**config.mk**
```make
export PLATFORM = ihp-sg13g2
export DESIGN_NAME = if_id_stage
export DESIGN_NICKNAME = d
export VERILOG_FILES = /design/src/rtl/if_id_stage.sv
export SDC_FILE = /design/constraint.sdc
export NUM_CORES = 1
export LEC_CHECK = 0
export BUFFER_PORTS_ARGS = -buffer_cell sg13g2_buf_2
export CAP_MARGIN = 20
export CORE_ASPECT_RATIO = 0.7
export CORE_MARGIN = 17
export CORE_UTILIZATION = 27
export CTS_CLUSTER_DIAMETER = 120
export DETAILED_ROUTE_END_ITERATION = 8
export PLACE_DENSITY_LB_ADDON = 0.15
export SYNTH_ARGS = -nofsm -noshare
export SYNTH_HDL_FRONTEND = slang
export SYNTH_SLANG_ARGS = --single-unit
export TNS_END_PERCENT = 100
```
**constraint.sdc**
```tcl
create_clock -name clk_i -period 1.45 [get_ports clk_i]
set_input_delay 0.2175 -clock clk_i [delete_from_list [all_inputs] [get_ports clk_i]]
set_output_delay 0.2175 -clock clk_i [all_outputs]
set_load 0.02 [all_outputs]
```
**src/rtl/if_id_stage.sv**
```systemverilog
// if_id_stage: IF/ID pipeline register with load-use stall and branch/jump flush; 1-cycle latency.
// A stall holds the PC and IF/ID, injecting a bubble into ID/EX. IF_ID_PERF_CNT_EN adds saturating stall/flush counters.
module if_id_stage #(
    parameter logic [31:0] NOP_INST = 32'h0000_0000,
    parameter logic [31:0] PC_RST   = 32'h0000_0000
) (
    input  logic        clk_i,
    input  logic        rst_n_i,
    input  logic [31:0] PC_i,
    input  logic [31:0] inst_i,
    input  logic        flush_i,
    input  logic        IDEX_MemRead_i,
    input  logic [4:0]  IDEX_rt_i,
    output logic [31:0] PC_o,
    output logic [31:0] inst_o,
    output logic        valid_o,
    output logic [5:0]  op_o,
    output logic [4:0]  rs_o,
    output logic [4:0]  rt_o,
    output logic [4:0]  rd_o,
    output logic [31:0] imm_o,
    output logic        stall_o,
    output logic        PCWrite_o,
    output logic        bubble_o
`ifdef IF_ID_PERF_CNT_EN
    ,
    output logic [15:0] stall_cnt_o,
    output logic [15:0] flush_cnt_o
`endif
);

    localparam logic [5:0] OP_RTYPE = 6'b000000;
    localparam logic [5:0] OP_J     = 6'b000010;
    localparam logic [5:0] OP_BEQ   = 6'b000100;
    localparam logic [5:0] OP_SW    = 6'b101011;

    logic reads_rs;
    logic reads_rt;

    assign op_o  = inst_o[31:26];
    assign rs_o  = inst_o[25:21];
    assign rt_o  = inst_o[20:16];
    assign rd_o  = inst_o[15:11];
    assign imm_o = {{16{inst_o[15]}}, inst_o[15:0]};

    // rt is only a source operand for R-type, store data and beq compare.
    always_comb begin
        reads_rs = (op_o != OP_J);
        reads_rt = (op_o == OP_RTYPE) || (op_o == OP_SW) || (op_o == OP_BEQ);
        stall_o  = valid_o && IDEX_MemRead_i && (IDEX_rt_i != 5'd0) &&
                   (((IDEX_rt_i == rs_o) && reads_rs) ||
                    ((IDEX_rt_i == rt_o) && reads_rt));
    end

    assign PCWrite_o = ~stall_o;
    assign bubble_o  = stall_o | ~valid_o;

    always_ff @(posedge clk_i) begin
        if (!rst_n_i) begin
            inst_o  <= NOP_INST;
            PC_o    <= PC_RST;
            valid_o <= 1'b0;
        end else if (flush_i) begin
            inst_o  <= NOP_INST;
            PC_o    <= PC_i;
            valid_o <= 1'b0;
        end else if (!stall_o) begin
            inst_o  <= inst_i;
            PC_o    <= PC_i;
            valid_o <= 1'b1;
        end
    end

`ifdef IF_ID_PERF_CNT_EN
    // Saturating so long-running profiles never wrap back to a misleading small value.
    always_ff @(posedge clk_i) begin
        if (!rst_n_i) begin
            stall_cnt_o <= 16'd0;
            flush_cnt_o <= 16'd0;
        end else begin
            if (stall_o && !flush_i && (stall_cnt_o != 16'hFFFF))
                stall_cnt_o <= stall_cnt_o + 16'd1;
            if (flush_i && (flush_cnt_o != 16'hFFFF))
                flush_cnt_o <= flush_cnt_o + 16'd1;
        end
    end
`endif

endmodule

```
## After elaboration in Yosys (flattened, before gate mapping)

Cells that the tools add are included.

- Logic and storage cells: 26
- Bits of input ports: 73
- Register bits after elaboration: 65
- Output and inout port bits: 121

- Equal/unequal tests: 6
- Mux-type cells: 2
- Bitwise logic cells: 4
- Reductions and logical operators: 11

Operators by type and width:

| cell | count |
|---|---|
| 32-bit 2-to-1 mux | 2 |
| 5-bit equality test | 2 |
| 6-bit by 3-bit equality test with 1-bit output, second input constant | 1 |
| 6-bit equality test, second input constant | 1 |
| 6-bit zero test | 1 |
| 6-bit by 2-bit != test with 1-bit output, second input constant | 1 |
| 1-bit logical AND | 5 |
| 5-bit nonzero test | 1 |
| 1-bit logical OR | 3 |
| 1-bit inverter | 3 |
| 2-bit != test, second input constant | 1 |
| 2-bit OR reduction | 1 |
| 1-bit bitwise OR | 1 |

## Logic depth before layout (Yosys ltp)

- Depth after elaboration: 8
- Mapped depth: 7

## Worst setup path after synthesis

Ideal clock, no wire load.

- Path type: register to output
- Start: register inst_o[27]
- End: output bubble_o
- Path slack: 0.211 ns
- Cell stages (with the launch flop): 8
- Buffers on the path: 2
- Data arrival time: 1.021 ns
- Cells stage by stage: dfrbpq_1 nor2b_1 and3_1 nor3_1 o21ai_1 buf_8 buf_16 nand2_1

- Cells in the longest elaborated chain, start to end: 7

Ends and longest elaborated chain:

| what | line | RTL |
|---|---|---|
| from (decl) | 15 | `output logic [31:0] inst_o,` |
| from (signal assigned) | 68 | `inst_o <= inst_i;` |
| 6-bit equality test / 6-bit zero test (equally long branches) | 49 | `reads_rt = (op_o == OP_RTYPE) \|\| (op_o == OP_SW) \|\| (op_o == OP_BEQ);` |
| 1-bit logical OR (2 in a row) | 49 |  |
| 1-bit logical AND | 52 | `((IDEX_rt_i == rt_o) && reads_rt));` |
| 1-bit logical OR (*) | 51 | `(((IDEX_rt_i == rs_o) && reads_rs) \|\|` |
| 1-bit logical AND (*) | 50 | `stall_o = valid_o && IDEX_MemRead_i && (IDEX_rt_i != 5'd0) &&` |
| 1-bit bitwise OR (*) | 56 | `assign bubble_o = stall_o \| ~valid_o;` |
| to (decl) | 24 | `output logic bubble_o` |

Every way passes the cells marked *; elsewhere a longest branch is shown, timed or not.

## Worst setup path after layout

- Start: register inst_o[20]
- End: output bubble_o

- Cells in the longest elaborated chain, start to end: 5

Ends and longest elaborated chain:

| what | line |
|---|---|
| 5-bit equality test | 52 |
| 1-bit logical AND | 52 |
| 1-bit logical OR | 51 |
| 1-bit logical AND | 50 |
| 1-bit bitwise OR | 56 |

Every way passes these cells.

==> flow_metrics.py <==
metrics = {
    "power_and_ir_drop": {
        "p_seq_share_pct": 47.4,
        "switchingPower_uw": 956,
        "p_int_mw": 4.43,
        "power_frac_comb_pct": 8.8,
        "p_leak_nw": 973,
        "power_frac_clock_pct": 43.9,
        "p_sw_share_pct": 17.7,
        "ir_worst_vdd_v": 0.0111,
        "power.density_nw_per_um2": 556,
    },
    "logic_synthesis": {
        "ys_ff_latch": 65,
        "yosysSeqAreaShare_pct": 47.4,
        "ys_warn_count": 1,
        "synthFlopType": "dfrbpq_1",
        "synth_top_area_share_pct": 47.4,
        "synth_area_leader_cell": "dfrbpq_1",
        "synth_area_per_cell_um2": 18.2,
        "synth_common_cells": "and2_1 (128), buf_1 (67), dfrbpq_1 (65), mux2_1 (62), xnor2_1 (10)",
        "synth_area_leaders": "dfrbpq_1 (47%), and2_1 (17%), mux2_1 (17%)",
        "syn_area_um2": 6720,
        "ys_types": 25,
        "synth_cells": 369,
        "yosysMostFrequentCell": "and2_1",
    },
    "clock_tree": {
        "htreeDepth": 4,
        "clock_sinks": 65,
        "cts_tree": "built",
        "numCtsBuffers": 17,
        "clk_pin_slew_worst_paths_ns": 0.03,
        "root_buffer": "buf_8",
        "cts_hold_buf": 0,
        "insertion_delay_ns": 0.30,
        "clk_path_buf_depth": 2,
    },
    "worst_setup_path": {
        "cp-end-kind": "primary output",
        "critPathMaxFanout": 4,
        "r2r_slack_ns": 0.12,
        "cp-start-kind": "flip-flop",
        "worstSetupPathType": "flip-flop to primary output",
        "cp.required_ns": 1.23,
        "cp.arrival_ns": 1.25,
    },
    "global_route": {
        "grt_pass1_wl_mm": 23.8,
        "grt-ovfl-total": 0,
        "antenna_found_initial": 0,
        "grt_usage_pct": 5.69,
        "grt_start_max_net_pins": 17,
        "grt_pass1_vias": 3247,
    },
    "job": {
        "drv_cap": 0,
    },
    "placement": {
        "hpwl_mm": 12.8,
        "place_congestion": 0.517,
        "numPortBuffers": 193,
    },
    "final_layout": {
        "nNetsFinal": 702,
        "diodes": 0,
        "area_delta_synth_final_pct": 44.1,
        "nFillCells": 1550,
        "fin_util_pct": 40.1,
        "layout-drive-gt1-share_pct": 38.2,
    },
    "routing": {
        "via_per_inst": 4.57,
        "wl_mm": 15.7,
        "drt-initial-drc-count": 89,
        "vias": 2936,
        "first_pass_iters": 6,
        "postRouteAntennaNets": 0,
        "drc": 0,
        "routedWlPerCell_um": 24.5,
    },
    "timing": {
        "post-route-worst-setup-slack_ns": -0.0167,
        "drv_fanout": 1,
        "setup_viol": 2,
        "final_max_slew_viol_count": 0,
        "tns_ns": -0.0200,
        "rsz0062_at_grt": "yes",
        "tightestPinTransition_ns": 0.171,
        "timing.final.crit_period_ns": 1.47,
        "min_period_over_period_pct": 101,
        "slew_headroom_pct": 93.2,
        "max_clock_freq_ghz": 0.682,
        "skew_ns": 0.00803,
        "hold_viol": 0,
    },
    "floorplanning": {
        "dieArea_um2": 37000,
        "ios": 194,
        "die_w_um": 223,
        "start_util_pct": 27.8,
        "num_rows": 34,
        "fp.dieH_um": 166,
        "coreArea_um2": 24200,
        "taps": 0,
    },
    "hold_path": {
        "hp-class": "primary input to flip-flop",
    },
    "status": {
        "outcome": "complete, but fails checks",
        "violations": "max-fanout violations, negative setup slack",
    },
}
through the flow:
stage | setup slack (ns) | power, mW | std cells | hold WS (ns) | instance area (µm²)
6_report | -0.0167 | 5.39 | 642 | 0.176 | 9690
3_5_place_dp | 0.00838 | 3.03 | 596 | 0.373 | 8530
2_1_floorplan | 0.211 | 2.83 | 433 | 0.409 | 7190
3_3_place_gp | 0.00434 | 3.03 | 596 | 0.370 | 8530
4_1_cts | -0.0462 | 5.46 | 636 | 0.146 | 9520
5_1_grt | -0.125 | 5.60 | 642 | 0.133 | 9690
worst paths after layout:
check                     startpoint                      end  cells past startpoint
max          inst_o[20]$_SDFFE_PP0N_                 bubble_o                      8
min                       inst_i[13]  inst_o[13]$_SDFFE_PP0N_                      3
max reg2reg  inst_o[20]$_SDFFE_PP0N_     PC_o[0]$_SDFFE_PN0P_                      9
min reg2reg     PC_o[4]$_SDFFE_PN0P_     PC_o[4]$_SDFFE_PN0P_                      2
layer usage:
metal	GRT usage (%)	part of all wire (%)	vias to the layer above	wire length, µm
Metal1	-	-	1659	-
Metal2	14.0	56	1261	8830
Metal3	9.20	43	16	6820
Metal4	0	0.40	0	63
Metal5	0	0	-	0
kinds of logic after synthesis:
kind of cell / after synthesis / share of synthesized area, %
buffers and inverters: 79 / 12.3
XOR/XNOR: 10 / 2.16
other: 1 / 0.108
AO/OA/AOI/OAI: 4 / 0.620
flip-flops: 65 / 47.4
multiplexers: 64 / 17.3
AND/OR/NAND/NOR: 146 / 20.1
placed cells by master, fill, tap and decap left out:
cell / Yosys / final
inv_2: 0 / 1
a21oi_1: 1 / 1
o21ai_1: 1 / 1
buf_16: 6 / 18
nand4_1: 1 / 1
tiehi: 1 / 65
xnor2_1: 10 / 10
mux2_1: 62 / 62
nand3_1: 1 / 1
dfrbpq_2: 0 / 9
buf_8: 2 / 10
a22oi_1: 1 / 1
nor2b_2: 0 / 1
dfrbpq_1: 65 / 56
buf_2: 0 / 196
a21o_1: 1 / 1
nor4_2: 1 / 2
nand3b_1: 1 / 1
nor2b_1: 2 / 1
nor3_2: 1 / 3
nor4_1: 2 / 1
and2_1: 128 / 128
buf_4: 0 / 2
inv_1: 4 / 18
and3_1: 2 / 2
nand2_1: 4 / 3
nand2_2: 0 / 1
mux2_2: 2 / 2
buf_1: 67 / 43
or2_1: 1 / 1
worst max-delay path, cell delays in order, from the launching register on:
cell      delay, ns
dfrbpq_2       0.19
xnor2_1        0.09
nand4_1        0.12
buf_2          0.12
nor3_2         0.10
o21ai_1        0.09
buf_2          0.12
nand2_2        0.05
buf_8          0.08
power groups by stage:
stage	Combinational (mW)	Clock [mW]	Sequential (mW)
after floorplan	0.221	0	2.61
after global placement	0.461	0	2.57
after detailed placement	0.460	0	2.57
after CTS	0.469	2.44	2.55
after global routing	0.517	2.52	2.56
final	0.473	2.36	2.55
area by class of cell:
class                      instances  area (µm²)  area share, %
inverter                           4        23.6          0.243
tie                               65         472           4.87
clock buffer                      17         749           7.74
multi-input combinational        224        2740           28.3
timing repair buffer             252        2420           25.0
clock inverter                    15        81.6          0.843
sequential                        65        3200           33.0
repair_timing:
action	4_1_cts	5_1_grt
pin swaps	4	8
gates cloned	0	0
endpoints found under the setup margin	3	43
gates resized for setup	17	14
setup buffers	8	9
hold endpoints to repair	0	0
registers in the layout, summed over array words and instances (netlist names):
signal and cells:
inst_o 32, PC_o 32, valid_o 1
Note: power is estimated with default switching activity, not from simulation.
